File: src/rtl/t05_hist_scan_pkg.sv
// Shared definitions for the histogram block: SRAM port encodings,
// histogram geometry and the scan state machine encoding.
package t05_pkg;

  localparam int HIST_BINS = 256;

  // wr_r_en encodings shared with the histogram writer; 2'd2 is never driven.
  localparam logic [1:0] SRAM_RD   = 2'd0;
  localparam logic [1:0] SRAM_WR   = 2'd1;
  localparam logic [1:0] SRAM_IDLE = 2'd3;

  typedef enum logic [2:0] {
    S_IDLE  = 3'd0,
    S_REQ   = 3'd1,
    S_WAIT  = 3'd2,
    S_EMIT  = 3'd3,
    S_CLEAR = 3'd4,
    S_NEXT  = 3'd5,
    S_DONE  = 3'd6
  } scan_state_e;

endpackage

File: src/rtl/t05_hist_scan_if.sv
// (character, count) pair stream from the histogram scanner to the
// tree-building stage, valid/ready handshake.
interface t05_hist_scan_if;
  logic [7:0]  out_char;
  logic [31:0] out_count;
  logic        out_valid;
  logic        out_ready;

  modport master (output out_char, output out_count, output out_valid, input out_ready);
  modport slave  (input out_char, input out_count, input out_valid, output out_ready);
endinterface

File: src/rtl/t05_hist_scan.sv
// Histogram read-back scanner: walks bins 0x00..0xFF, emits every non-zero
// bin as a (character, count) pair, optionally clears it, and cross-checks
// the summed counts against the writer's total.
module t05_hist_scan
  import t05_pkg::*;
#(
  parameter int RD_LAT        = 2,
  parameter bit CLEAR_ON_READ = 1'b1
) (
  input  logic                    clk,
  input  logic                    nrst,
  input  logic                    start,
  input  logic [31:0]             total,
  input  logic [31:0]             sram_in,
  output logic [31:0]             sram_out,
  output logic [7:0]              hist_addr,
  output logic [1:0]              wr_r_en,
  t05_hist_scan_if.master         pair,
  output logic                    busy,
  output logic                    done,
  output logic [8:0]              sym_count,
  output logic                    mismatch
);

  // Index of the WAIT cycle on which read data is valid.
  localparam logic [1:0] WAIT_LAST = 2'(RD_LAT - 1);

  scan_state_e state_r;
  scan_state_e state_s;
  logic [7:0]  addr_r;
  logic [31:0] count_r;
  logic [31:0] sum_r;
  logic [1:0]  wait_cnt_r;
  logic [8:0]  sym_count_r;
  logic        mismatch_r;
  logic [1:0]  wr_r_en_r;
  logic [1:0]  wr_r_en_s;
  logic        wait_last_s;
  logic        last_bin_s;

  // Next-state decode and the SRAM command that goes with the next state.
  always_comb begin
    state_s     = state_r;
    wr_r_en_s   = SRAM_IDLE;
    wait_last_s = (wait_cnt_r == WAIT_LAST);
    last_bin_s  = (addr_r == 8'hFF);
    case (state_r)
      S_IDLE: begin
        if (start) begin
          state_s = S_REQ;
        end else begin
          state_s = S_IDLE;
        end
      end
      S_REQ: begin
        state_s = S_WAIT;
      end
      S_WAIT: begin
        if (!wait_last_s) begin
          state_s = S_WAIT;
        end else if (sram_in == 32'd0) begin
          state_s = S_NEXT;
        end else begin
          state_s = S_EMIT;
        end
      end
      S_EMIT: begin
        if (!pair.out_ready) begin
          state_s = S_EMIT;
        end else if (CLEAR_ON_READ) begin
          state_s = S_CLEAR;
        end else begin
          state_s = S_NEXT;
        end
      end
      S_CLEAR: begin
        state_s = S_NEXT;
      end
      S_NEXT: begin
        if (last_bin_s) begin
          state_s = S_DONE;
        end else begin
          state_s = S_REQ;
        end
      end
      S_DONE: begin
        state_s = S_IDLE;
      end
      default: begin
        state_s = S_IDLE;
      end
    endcase
    // Registering the command from the next state lines it up with REQ/CLEAR.
    case (state_s)
      S_REQ:   wr_r_en_s = SRAM_RD;
      S_CLEAR: wr_r_en_s = SRAM_WR;
      default: wr_r_en_s = SRAM_IDLE;
    endcase
  end

  // State register.
  always_ff @(posedge clk or negedge nrst) begin
    if (!nrst) begin
      state_r <= S_IDLE;
    end else begin
      state_r <= state_s;
    end
  end

  // Scan datapath: address walk, read capture, running sum and result flags.
  always_ff @(posedge clk or negedge nrst) begin
    if (!nrst) begin
      addr_r      <= 8'd0;
      count_r     <= 32'd0;
      sum_r       <= 32'd0;
      wait_cnt_r  <= 2'd0;
      sym_count_r <= 9'd0;
      mismatch_r  <= 1'b0;
      wr_r_en_r   <= SRAM_IDLE;
    end else begin
      wr_r_en_r <= wr_r_en_s;
      case (state_r)
        S_IDLE: begin
          if (start) begin
            addr_r      <= 8'd0;
            sum_r       <= 32'd0;
            sym_count_r <= 9'd0;
            mismatch_r  <= 1'b0;
          end
        end
        S_REQ: begin
          wait_cnt_r <= 2'd0;
        end
        S_WAIT: begin
          wait_cnt_r <= wait_cnt_r + 2'd1;
          if (wait_last_s) begin
            count_r <= sram_in;
          end
        end
        S_EMIT: begin
          if (pair.out_ready) begin
            sum_r       <= sum_r + count_r;
            sym_count_r <= sym_count_r + 9'd1;
          end
        end
        S_NEXT: begin
          // The sum is final here, so the flag is valid during the DONE cycle.
          if (last_bin_s) begin
            mismatch_r <= (sum_r != total);
          end else begin
            addr_r <= addr_r + 8'd1;
          end
        end
        default: begin
        end
      endcase
    end
  end

  assign hist_addr      = addr_r;
  assign wr_r_en        = wr_r_en_r;
  assign sram_out       = 32'd0;
  assign pair.out_char  = addr_r;
  assign pair.out_count = count_r;
  assign pair.out_valid = (state_r == S_EMIT);
  assign busy           = (state_r != S_IDLE);
  assign done           = (state_r == S_DONE);
  assign sym_count      = sym_count_r;
  assign mismatch       = mismatch_r;

endmodule

File: src/flat_wrapper.sv
// flat-port wrapper written by rule: the top's interface ports become plain ports
module t05_hist_scan_flat import t05_pkg::*;
#(
  parameter int RD_LAT        = 2,
  parameter bit CLEAR_ON_READ = 1'b1
)
  (clk, nrst, start, total, sram_in, sram_out, hist_addr, wr_r_en, busy, done, sym_count, mismatch, pair_out_char, pair_out_count, pair_out_valid, pair_out_ready);
  t05_hist_scan_if pair_i ();
  input  logic clk;
  input  logic nrst;
  input  logic start;
  input  logic [31:0] total;
  input  logic [31:0] sram_in;
  output logic [31:0] sram_out;
  output logic [7:0] hist_addr;
  output logic [1:0] wr_r_en;
  output logic busy;
  output logic done;
  output logic [8:0] sym_count;
  output logic mismatch;
  output wire logic [$bits(pair_i.out_char)-1:0] pair_out_char;
  output wire logic [$bits(pair_i.out_count)-1:0] pair_out_count;
  output wire logic [$bits(pair_i.out_valid)-1:0] pair_out_valid;
  input wire logic [$bits(pair_i.out_ready)-1:0] pair_out_ready;
  assign pair_out_char = pair_i.out_char;
  assign pair_out_count = pair_i.out_count;
  assign pair_out_valid = pair_i.out_valid;
  assign pair_i.out_ready = pair_out_ready;
  t05_hist_scan #(.RD_LAT(RD_LAT), .CLEAR_ON_READ(CLEAR_ON_READ)) u_core (.clk(clk), .nrst(nrst), .start(start), .total(total), .sram_in(sram_in), .sram_out(sram_out), .hist_addr(hist_addr), .wr_r_en(wr_r_en), .pair(pair_i), .busy(busy), .done(done), .sym_count(sym_count), .mismatch(mismatch));
endmodule
File: config.mk
export PLATFORM = ihp-sg13g2
export DESIGN_NAME = t05_hist_scan_flat
export DESIGN_NICKNAME = d
export VERILOG_FILES = /design/src/rtl/t05_hist_scan_pkg.sv /design/src/rtl/t05_hist_scan_if.sv /design/src/rtl/t05_hist_scan.sv /design/src/flat_wrapper.sv
export SDC_FILE = /design/constraint.sdc
export NUM_CORES = 1
export LEC_CHECK = 0
export BUFFER_PORTS_ARGS = -buffer_cell sg13g2_buf_2
export CORE_MARGIN = 20
export CORE_UTILIZATION = 55
export CTS_BUF_LIST = sg13g2_buf_4 sg13g2_buf_8
export DETAILED_ROUTE_END_ITERATION = 16
export MAX_ROUTING_LAYER = Metal4
export PLACE_DENSITY = 0.9
export SLEW_MARGIN = 20
export SYNTH_ARGS = -nofsm -noshare
export SYNTH_HDL_FRONTEND = slang
export SYNTH_SLANG_ARGS = --single-unit
File: constraint.sdc
create_clock -name clk -period 3.4 [get_ports clk]
set_input_delay 0.51 -clock clk [delete_from_list [all_inputs] [get_ports clk]]
set_output_delay 0.51 -clock clk [all_outputs]
set_load 0.05 [all_outputs]
==> reports/results.md, run 1 <==
## Synth
• **Syn Area/Cell** 14.48 um^2
• **portion of the post-synthesis area used by sequential elements** 37.64%
• **biggest area consumer among synthesized cells** sg13g2_dfrbpq_1
• **ranking of synthesized cells by area** sg13g2_dfrbpq_1, sg13g2_o21ai_1, sg13g2_xor2_1, sg13g2_nand2_1, sg13g2_buf_1
• **Netlist Area Pre-Place** 11580 um^2
• **post-synth top area share** 37.64%
• **warning count from the yosys run** 1
• **FF+latch count, synth** 89
• **number of library cell types mapped by synthesis** 39
• **Synth Instances** 800

## Pwr
• **net switching share of the total power** 40.60%
• **ratio of total power to cell area** 425.8 nW/um^2
• **Pwr Total** 5.395 mW
• **Max rail drop VDD** 3.315 mV
• **relative contribution of sequential cells to total power** 43.7%
• **net switching component of the power** 2.191 mW
• **Internal** 3.204 mW
• **standby leakage power** 538.1 nW
• **part of the power in the clock network** 12.1%
• **Gate power share** 44.3%

## Setup path
• **data arrival time of the worst path** 2360 ps
• **data required time at the worst endpoint** 3510 ps
• **Critical Path Start Type** flip-flop
• **Crit Path Class** reg -> reg
• **Max Fanout on Critical Path** 8
• **type of destination of the critical path** flip-flop

## Place
• **worst-case setup slack after placement** 1077 ps
• **quantity of I/O buffers inserted on ports** 130
• **Cells after DPL** 907
• **Area after DPL** 12230 um^2
• **DP HPWL** 21570 um
• **weighted congestion at the end of routability-driven global placement** 0.7063

## STA
• **setup repair after global routing missed its margin** no
• **Min Clock Period, post-route** 2251 ps
• **relative slew slack** 84.99%
• **setup_tns** 0 ps
• **actual slew at the worst max-slew pin** 376.4 ps
• **min setup slack post-route** 1149 ps
• **Worst Hold Slack** 313.0 ps
• **Setup violations, final** 0
• **number of max-fanout violations in the final report** 1
• **pins over their slew limit** 0
• **post-route clock skew** 3.773 ps
• **max frequency** 444.2 MHz
• **number of failing hold endpoints at the final stage** 0
• **final period utilization** 66.22%

## Clock network
• **buffer count from post-CTS setup fixing** 0
• **worst skew pair latency** 230 ps
• **number of clock sinks** 89
• **clock edge transition at the registers on the reported setup and hold paths** 30 ps
• **Gates resized, CTS repair** 0
• **master cell of the clock root buffer** sg13g2_buf_8
• **CTS tree** done
• **number of buffers between clock root and the deepest sink** 2
• **number of buffers created by CTS** 17
• **count of H-tree levels built during CTS** 4
• **number of hold buffers added after cts** 0

## Run status
• **violated checks** max-fanout violations
• **run status** complete, but fails checks

## Route
• **wire length on Metal3** 12460 um
• **routed wire length** 26600 um
• **Via-to-Cell Ratio** 6.280
• **residual antenna-violating net count after detailed routing** 0
• **amount of wire on Metal4 after detailed routing** 1391 um
• **total via count in the routed design** 5847
• **DRC violation count after routing** 0
• **routed len/inst** 28.57 um
• **detailed-routing iteration count for the pre-antenna-repair pass** 5
• **wire length on Metal2** 12750 um
• **initial DRC count** 441

## Final layout
• **utilization after layout** 62.50%
• **filler cell count in the final layout** 1083
• **antenna diode count** 0
• **fraction of final layout cells sized beyond drive strength 1** 17.08%
• **Area Growth Syn to Fin** 9.399%
• **Post-Layout Cell Count** 931
• **nets** 994
• **total area of multi-input combinational cells** 5913 um^2
• **summed area of non-filler cells in the final layout** 12670 um^2
• **Register Area** 4360 um^2

## Job
• **Max-cap violations** 0

## Floorplan
• **Std-Cell Rows** 37
• **Taps Inserted** 0
• **core region area** 20270 um^2
• **DIE HEIGHT** 185.1 um
• **ports placed on the boundary** 163
• **Starting Density** 57.13%
• **chip width** 185.1 um
• **die area** 34270 um^2

## Global routing
• **global-route wire length before repair** 39160 um
• **sum of overflow across all layers after global routing** 0
• **Overall Global Routing Usage** 14.09%
• **vias in the first global route** 5736
• **pin count of the biggest net entering global routing** 17
• **number of antenna violations at the first check in global routing** 0

## Min path
• **HP Class** reg -> reg

registers in the layout (all words and copies together), names as in the netlist:
signal / cells
u_core.hist_addr: 8
u_core.mismatch: 1
u_core.pair.out_count: 32
u_core.state_r: 3
u_core.sum_r: 32
u_core.sym_count: 9
u_core.wait_cnt_r: 2
u_core.wr_r_en: 2
kinds of logic (layout without fill, tap and decap cells):
family,count (synthesis),after routing,share of synthesized area (%)
compound gates,188,188,16.54
simple gates,294,294,22.56
other cells,1,32,0.06266
flops,89,89,37.64
mux,25,25,3.932
xor+xnor,64,64,8.021
buf+inv,139,239,11.25
routing by layer:
metal | part of all wire (%) | track usage (%)
Metal4 | 5.2 | 0.3038
Metal3 | 47 | 16.93
Metal2 | 48 | 24.21
Metal5 | 0 | -
layout by cell type, fill, tap and decap left out, drive strengths merged:
master  Yosys  routed
a21oi      35      35
nand2      78      78
nor3       24      24
or3         8       8
inv        39      46
xor2       43      43
a221oi     13      13
and2       28      28
mux2       25      25
and3        7       7
nand3      16      16
or4         3       3
o21ai      93      93
nand3b      7       7
nor2       64      64
a21o       27      27
nand2b      7       7
dfrbpq     89      89
buf       100     193
or2        14      14
nor4       29      29
tielo       1      32
xnor2      21      21
nor2b       2       2
nand4       7       7
a22oi      20      20
cell usage after synthesis:
cell / count
sg13g2_a21o_1: 27
sg13g2_a21oi_1: 34
sg13g2_a21oi_2: 1
sg13g2_a221oi_1: 13
sg13g2_a22oi_1: 20
sg13g2_and2_1: 27
sg13g2_and2_2: 1
sg13g2_and3_1: 7
sg13g2_buf_1: 77
sg13g2_buf_16: 2
sg13g2_buf_2: 2
sg13g2_buf_4: 3
sg13g2_buf_8: 16
sg13g2_dfrbpq_1: 89
sg13g2_inv_1: 38
sg13g2_inv_2: 1
sg13g2_mux2_1: 24
sg13g2_mux2_2: 1
sg13g2_nand2_1: 78
sg13g2_nand2b_1: 7
sg13g2_nand3_1: 16
sg13g2_nand3b_1: 7
sg13g2_nand4_1: 7
sg13g2_nor2_1: 63
sg13g2_nor2_2: 1
sg13g2_nor2b_1: 2
sg13g2_nor3_1: 23
sg13g2_nor3_2: 1
sg13g2_nor4_1: 27
sg13g2_nor4_2: 2
sg13g2_o21ai_1: 93
sg13g2_or2_1: 12
sg13g2_or2_2: 2
sg13g2_or3_1: 6
sg13g2_or3_2: 2
sg13g2_or4_1: 3
sg13g2_tielo: 1
sg13g2_xnor2_1: 21
sg13g2_xor2_1: 43
worst max-delay path, stage by stage (launching register included):
cell	delay, ps
sg13g2_dfrbpq_1	250
sg13g2_and2_2	140
sg13g2_nor4_2	230
sg13g2_and2_1	150
sg13g2_a221oi_1	140
sg13g2_nor4_1	310
sg13g2_nor4_1	160
sg13g2_nor4_2	220
sg13g2_a221oi_1	110
sg13g2_or2_1	180
sg13g2_a221oi_1	170
sg13g2_o21ai_1	70
worst paths after layout:
kind / cells past startpoint / start / slack [ps] / endpoint
worst max-delay path: 11 / u_core.pair.out_count[8]$_DFFE_PN0P_ / 1150 / u_core.sum_r[20]$_DFFE_PN0P_
worst min-delay path: 2 / u_core.sym_count[8]$_DFFE_PN0P_ / 310 / u_core.sym_count[8]$_DFFE_PN0P_
worst max register to register: 11 / u_core.pair.out_count[8]$_DFFE_PN0P_ / 1150 / u_core.sum_r[20]$_DFFE_PN0P_
worst min register to register: 2 / u_core.sym_count[8]$_DFFE_PN0P_ / 310 / u_core.sym_count[8]$_DFFE_PN0P_
max in group asynchronous: 4 / nrst / 2140 / u_core.sum_r[8]$_DFFE_PN0P_
min in group asynchronous: 2 / nrst / 690 / u_core.pair.out_count[26]$_DFFE_PN0P_
final cells by class:
class	count	area share, %
multi-input combinational	571	46.66
sequential	89	34.41
clock inverter	7	0.3007
tie	32	1.833
inverter	39	1.690
timing repair buffer	176	11.94
clock buffer	17	3.164
power groups by stage:
stage,registers [mW],clock network (mW),logic [mW]
5_1_grt,2.40,0.694,2.58
3_3_place_gp,2.35,0,2.29
4_1_cts,2.35,0.656,2.36
2_1_floorplan,2.50,0,1.76
6_report,2.36,0.652,2.39
3_5_place_dp,2.36,0,2.35
Power figures use the tool's default switching activity.
==> inputs of run 2 (changes only) <==
- ABC_AREA: unset -> 1
- CORE_UTILIZATION: 55 -> 50
- PLACE_DENSITY: 0.9 -> 0.88
- clock period: 3.4 -> 1.8 ns (I/O delays scaled with it)
==> run 2 against run 1 <==
The flow finishes with violations (max-fanout violations, negative setup slack). Synthesized area down 12%. Combinational power up 110%. Fmax fell by 28%. Clock skew is 3.5 ps higher. Cell area is 6.4% higher. Register-to-register slack lost 2500 ps. Die area shrank 2.7%. Largest cell class unchanged. Largest power group unchanged. Highest routed layer unchanged.
==> reports/results.md, run 2 <==
## STA
• **setup repair after global routing missed its margin** yes
• **min setup slack post-route** -1329 ps
• **Min Clock Period, post-route** 3129 ps
• **Setup violations, final** 25
• **number of failing hold endpoints at the final stage** 0
• **max frequency** 319.6 MHz
• **post-route clock skew** 7.244 ps
• **pins over their slew limit** 0
• **relative slew slack** 84.81%
• **Worst Hold Slack** 189.0 ps
• **final period utilization** 173.8%
• **number of max-fanout violations in the final report** 1
• **actual slew at the worst max-slew pin** 380.9 ps

## Pwr
• **standby leakage power** 496.4 nW
• **ratio of total power to cell area** 778.4 nW/um^2
• **Max rail drop VDD** 10.66 mV
• **Pwr Total** 10.49 mW

## Global routing
• **global-route wire length before repair** 41460 um
• **sum of overflow across all layers after global routing** 0
• **Metal2 capacity usage during global routing** 27.96%
• **Overall Global Routing Usage** 15.15%
• **number of antenna violations at the first check in global routing** 0
• **most used routing layer** Metal2
• **pin count of the biggest net entering global routing** 17
• **global-route track usage on Metal3** 15.81%
• **vias in the first global route** 6154
• **global-route Metal4 utilization** 1.497%

## Final layout
• **antenna diode count** 0
• **filler cell count in the final layout** 932
• **Area Growth Syn to Fin** 32.57%
• **nets** 1194
• **commonest cells after routing, fill and taps aside** sg13g2_buf_1, sg13g2_buf_2, sg13g2_nand2_1
• **leading cell type in the layout, fill and taps excluded** sg13g2_buf_1
• **fraction of final layout cells sized beyond drive strength 1** 22.14%

## Route
• **routed len/inst** 24.70 um
• **routed wire length** 28110 um
• **initial DRC count** 534
• **DRC violation count after routing** 0
• **detailed-routing iteration count for the pre-antenna-repair pass** 5
• **wire length on Metal3** 11500 um
• **amount of wire on Metal4 after detailed routing** 2929 um
• **Via-to-Cell Ratio** 5.659
• **wire length on Metal2** 13680 um
• **total via count in the routed design** 6440
• **residual antenna-violating net count after detailed routing** 0

## Setup path
• **FF-to-FF path depth** 36
• **Crit Path Class** reg -> reg
• **data required time at the worst endpoint** 1920 ps
• **delay of the slowest cell on the worst path** 190 ps
• **Critical Path Start Type** flip-flop
• **Max Fanout on Critical Path** 2
• **Crit path top cell by count** sg13g2_nand2_2
• **type of destination of the critical path** flip-flop
• **cell with the largest stage delay on the worst path** sg13g2_dfrbpq_1
• **data arrival time of the worst path** 3240 ps

## Place
• **weighted congestion at the end of routability-driven global placement** 0.6952
• **quantity of I/O buffers inserted on ports** 130
• **DP HPWL** 19930 um

## Min path
• **worst hold path stage count** 2
• **HP Class** in -> reg

## Floorplan
• **chip width** 182.6 um
• **ports placed on the boundary** 163
• **Taps Inserted** 0
• **DIE HEIGHT** 182.6 um
• **die area** 33340 um^2
• **Std-Cell Rows** 37
• **core region area** 19870 um^2
• **Starting Density** 51.17%

## Synth
• **Syn Area/Cell** 13.07 um^2
• **Post-synth top cells** sg13g2_nand2_1, sg13g2_inv_1, sg13g2_dfrbpq_1, sg13g2_o21ai_1, sg13g2_buf_1
• **biggest area consumer among synthesized cells** sg13g2_dfrbpq_1
• **number of library cell types mapped by synthesis** 29
• **warning count from the yosys run** 1
• **portion of the post-synthesis area used by sequential elements** 42.88%
• **Synth Instances** 778
• **Netlist Area Pre-Place** 10170 um^2
• **predominant post-synthesis flop cell** sg13g2_dfrbpq_1
• **cell with the most instances after synthesis** sg13g2_nand2_1
• **ranking of synthesized cells by area** sg13g2_dfrbpq_1, sg13g2_nand2_1, sg13g2_inv_1, sg13g2_o21ai_1, sg13g2_a21oi_1
• **FF+latch count, synth** 89
• **post-synth top area share** 42.88%

## Clock network
• **number of buffers created by CTS** 17
• **count of H-tree levels built during CTS** 4
• **number of buffers between clock root and the deepest sink** 2
• **CTS tree** done
• **clock edge transition at the registers on the reported setup and hold paths** 40 ps
• **worst skew pair latency** 230 ps
• **number of clock sinks** 89
• **master cell of the clock root buffer** sg13g2_buf_8

## Run status
• **violated checks** max-fanout violations, negative setup slack
• **run status** complete, but fails checks

## Job
• **Max-cap violations** 0

==> run 2: cell count changes after synthesis, sizes merged, moves of 16 or more <==
cell and delta:
mux2 -21, nand2 +91, a22oi -17, and2 -25, xor2 -24, o21ai -21, nand3 +28, inv +94
nor4 -25, nor2 -18, buf -46, nand2b +16, a21o -27
==> run 2: worst paths after layout <==
path,slack [ps],start,to
max in group asynchronous,950,nrst,u_core.pair.out_count[16]$_DFFE_PN0P_
hold / removal,190,pair_out_ready,u_core.state_r[0]$_DFF_PN0_
setup / recovery,-1330,u_core.sum_r[0]$_DFFE_PN0P_,u_core.sum_r[31]$_DFFE_PN0P_
setup reg to reg,-1330,u_core.sum_r[0]$_DFFE_PN0P_,u_core.sum_r[31]$_DFFE_PN0P_
min in group asynchronous,270,nrst,u_core.pair.out_count[31]$_DFFE_PN0P_
hold reg to reg,300,u_core.sym_count[7]$_DFFE_PN0P_,u_core.sym_count[7]$_DFFE_PN0P_
==> run 2: timing repair <==
action,in CTS,in global routing
pin swaps,4,22
setup buffers,56,27
setup endpoints to repair,20,32
hold buffers,0,0
resized for setup,5,44
==> run 2: worst max-delay path, delay by kind of cell, from the launching register on <==
kind            cells  cell delay [ps]
flops               1              190
buf+inv             2              200
compound gates      1              160
simple gates       33             2470
==> run 2: per-layer routing <==
layer	share of wire (%)	up-vias
Metal1	-	3169
Metal2	49	2881
Metal3	41	390
Metal4	10	0
Metal5	0	-
==> run 2: area by class of cell <==
class / count / area [um^2] / share of cell area [%]
inverter: 133 / 794.7 / 5.896
clock buffer: 17 / 401.0 / 2.975
multi-input combinational: 501 / 4743 / 35.19
sequential: 89 / 4375 / 32.45
tie: 32 / 232.2 / 1.723
clock inverter: 14 / 76.20 / 0.5654
timing repair buffer: 352 / 2858 / 21.20
==> run 2: through the flow <==
step / utilization (%) / TNS [ps] / std cells / instance area (um^2) / setup slack [ps]
2_1_floorplan: - / -7562 / 809 / 10410 / -853.2
3_3_place_gp: 62.39 / -8368 / 1049 / 12400 / -867.6
3_5_place_dp: 62.39 / -11340 / 1049 / 12400 / -1030
4_1_cts: 66.96 / -11540 / 1136 / 13310 / -949.6
5_1_grt: 67.83 / -21530 / 1138 / 13480 / -1558
6_report: 67.83 / -16870 / 1138 / 13480 / -1329
==> run 2: kinds of logic after synthesis <==
kind of cell           count (synthesis)  synth area share, %
other                                  1              0.07138
AND/OR/NAND/NOR                      338                28.43
flip-flops                            89                42.88
AO/OA/AOI/OAI                        122                10.99
XOR/XNOR                              37                5.282
buffers and inverters                187                11.63
multiplexers                           4               0.7138
==> run 2: power breakdown <==
part,switching (mW),internal [mW],total (mW)
clock network,0.554,0.712,1.27
logic,3.17,1.87,5.05
registers,0.440,3.74,4.18
total,4.17,6.32,10.5
==> inputs of run 3 (changes only) <==
- MAX_ROUTING_LAYER: Metal4 -> unset
==> run 3 against run 2 <==
The run still ends with max-fanout violations, negative setup slack unresolved. Wire length about the same. Flip-flop and latch count is the same. Die area unchanged. Cell area stayed put. Non-clock buffer count unchanged. Via count is 0.37% higher. Largest cell class unchanged. Highest routed layer is now Metal5.
==> reports/results.md, run 3 (synthesized netlist as in run 2, its figures left out) <==
## STA
• **pins over their slew limit** 0
• **final period utilization** 173.5%
• **setup repair after global routing missed its margin** yes
• **min setup slack post-route** -1324 ps
• **Min Clock Period, post-route** 3124 ps
• **post-route clock skew** 9.926 ps
• **number of failing hold endpoints at the final stage** 0
• **actual slew at the worst max-slew pin** 389.3 ps
• **number of max-fanout violations in the final report** 1
• **relative slew slack** 84.47%
• **Worst Hold Slack** 191.7 ps
• **max frequency** 320.1 MHz
• **setup_tns** -16600 ps
• **Setup violations, final** 20

## Place
• **Cells after DPL** 1049
• **weighted congestion at the end of routability-driven global placement** 0.5557
• **quantity of I/O buffers inserted on ports** 130
• **DP HPWL** 19930 um

## Route
• **routed wire length** 28120 um
• **wire length on Metal3** 11380 um
• **amount of wire on Metal4 after detailed routing** 2697 um
• **total via count in the routed design** 6464
• **routed len/inst** 24.71 um
• **wire length on Metal2** 13900 um
• **DRC violation count after routing** 0
• **initial DRC count** 528
• **Via-to-Cell Ratio** 5.680
• **residual antenna-violating net count after detailed routing** 0
• **detailed-routing iteration count for the pre-antenna-repair pass** 4

## Setup path
• **type of destination of the critical path** flip-flop
• **Crit Path Class** reg -> reg
• **Max Fanout on Critical Path** 2
• **cell with the largest stage delay on the worst path** sg13g2_dfrbpq_1
• **delay of the slowest cell on the worst path** 190 ps
• **data required time at the worst endpoint** 1910 ps
• **worst path buffer plus inverter count** 2
• **data arrival time of the worst path** 3240 ps
• **Crit path top cell by count** sg13g2_nand2_2
• **Critical Path Start Type** flip-flop
• **crit-path leading delay family** simple AND/OR/NAND/NOR gates

## Clock network
• **master cell of the clock root buffer** sg13g2_buf_8
• **CTS tree** done
• **count of H-tree levels built during CTS** 4
• **clock edge transition at the registers on the reported setup and hold paths** 40 ps
• **number of buffers created by CTS** 17
• **number of buffers between clock root and the deepest sink** 2
• **worst skew pair latency** 230 ps
• **number of clock sinks** 89
• **number of hold buffers added after cts** 0

## Global routing
• **sum of overflow across all layers after global routing** 0
• **Overall Global Routing Usage** 10.91%
• **global-route wire length before repair** 41440 um
• **pin count of the biggest net entering global routing** 17
• **number of antenna violations at the first check in global routing** 0
• **vias in the first global route** 6130

## Run status
• **violated checks** max-fanout violations, negative setup slack
• **run status** complete, but fails checks

## Floorplan
• **Std-Cell Rows** 37
• **core region area** 19870 um^2
• **Starting Density** 51.17%
• **ports placed on the boundary** 163
• **Taps Inserted** 0
• **chip width** 182.6 um
• **die area** 33340 um^2
• **DIE HEIGHT** 182.6 um

## Pwr
• **standby leakage power** 496.4 nW
• **ratio of total power to cell area** 778.0 nW/um^2
• **Max rail drop VDD** 10.60 mV

## Final layout
• **nets** 1194
• **antenna diode count** 0
• **leading cell type in the layout, fill and taps excluded** sg13g2_buf_1
• **commonest cells after routing, fill and taps aside** sg13g2_buf_1, sg13g2_buf_2, sg13g2_nand2_1
• **Post-Layout Cell Count** 1138
• **Area Growth Syn to Fin** 32.57%
• **fraction of final layout cells sized beyond drive strength 1** 22.14%

## Job
• **Max-cap violations** 0

## Min path
• **HP Class** in -> reg

## run 3: power breakdown
group	total (mW)	internal, mW	switching [mW]
registers	4.18	3.74	0.438
clock network	1.27	0.712	0.555
logic	5.04	1.87	3.17
total	10.5	6.32	4.16
## run 3: layout make-up
class	instances	area (um^2)
tie cells	32	232.2
clock inverters	14	76.20
repair buffers	352	2858
clock buffers	17	401.0
fillers	932	6392
flip-flops and latches	89	4375
inverters	133	794.7
multi-input cells	501	4743
## run 3: through the flow
stage / power (mW) / area [um^2] / utilization (%) / setup WS (ps)
final: 10.49 / 13480 / 67.83 / -1324
after global routing: 11.04 / 13480 / 67.83 / -1563
after CTS: 10.04 / 13310 / 66.96 / -949.6
after detailed placement: 8.636 / 12400 / 62.39 / -1030
after global placement: 8.465 / 12400 / 62.39 / -867.6
after floorplan: 7.096 / 10410 / - / -853.2
## run 3: worst paths after layout
path,start,end,slack (ps),cells past startpoint
max in group asynchronous,nrst,u_core.sum_r[23]$_DFFE_PN0P_,940,3
min in group asynchronous,nrst,u_core.pair.out_count[31]$_DFFE_PN0P_,270,1
max,u_core.sum_r[0]$_DFFE_PN0P_,u_core.sum_r[31]$_DFFE_PN0P_,-1320,36
min reg2reg,u_core.sym_count[7]$_DFFE_PN0P_,u_core.sym_count[7]$_DFFE_PN0P_,300,2
max reg2reg,u_core.sum_r[0]$_DFFE_PN0P_,u_core.sum_r[31]$_DFFE_PN0P_,-1320,36
min,pair_out_ready,u_core.state_r[0]$_DFF_PN0_,190,2
## run 3: what timing repair did
| item | 4_1_cts | 5_1_grt |
|---|---|---|
| pin swaps | 4 | 22 |
| setup buffers | 56 | 27 |
| setup endpoints to repair | 20 | 32 |
| cloned | 0 | 0 |
| resized for setup | 5 | 44 |
## run 3: routing by layer
layer | track usage (%) | vias to the layer above | part of all wire, %
Metal2 | 27.88 | 2910 | 49
Metal3 | 15.84 | 368 | 40
Metal4 | 1.538 | 14 | 9.6
Metal5 | 0 | - | 0.51
Metal1 | - | 3172 | -
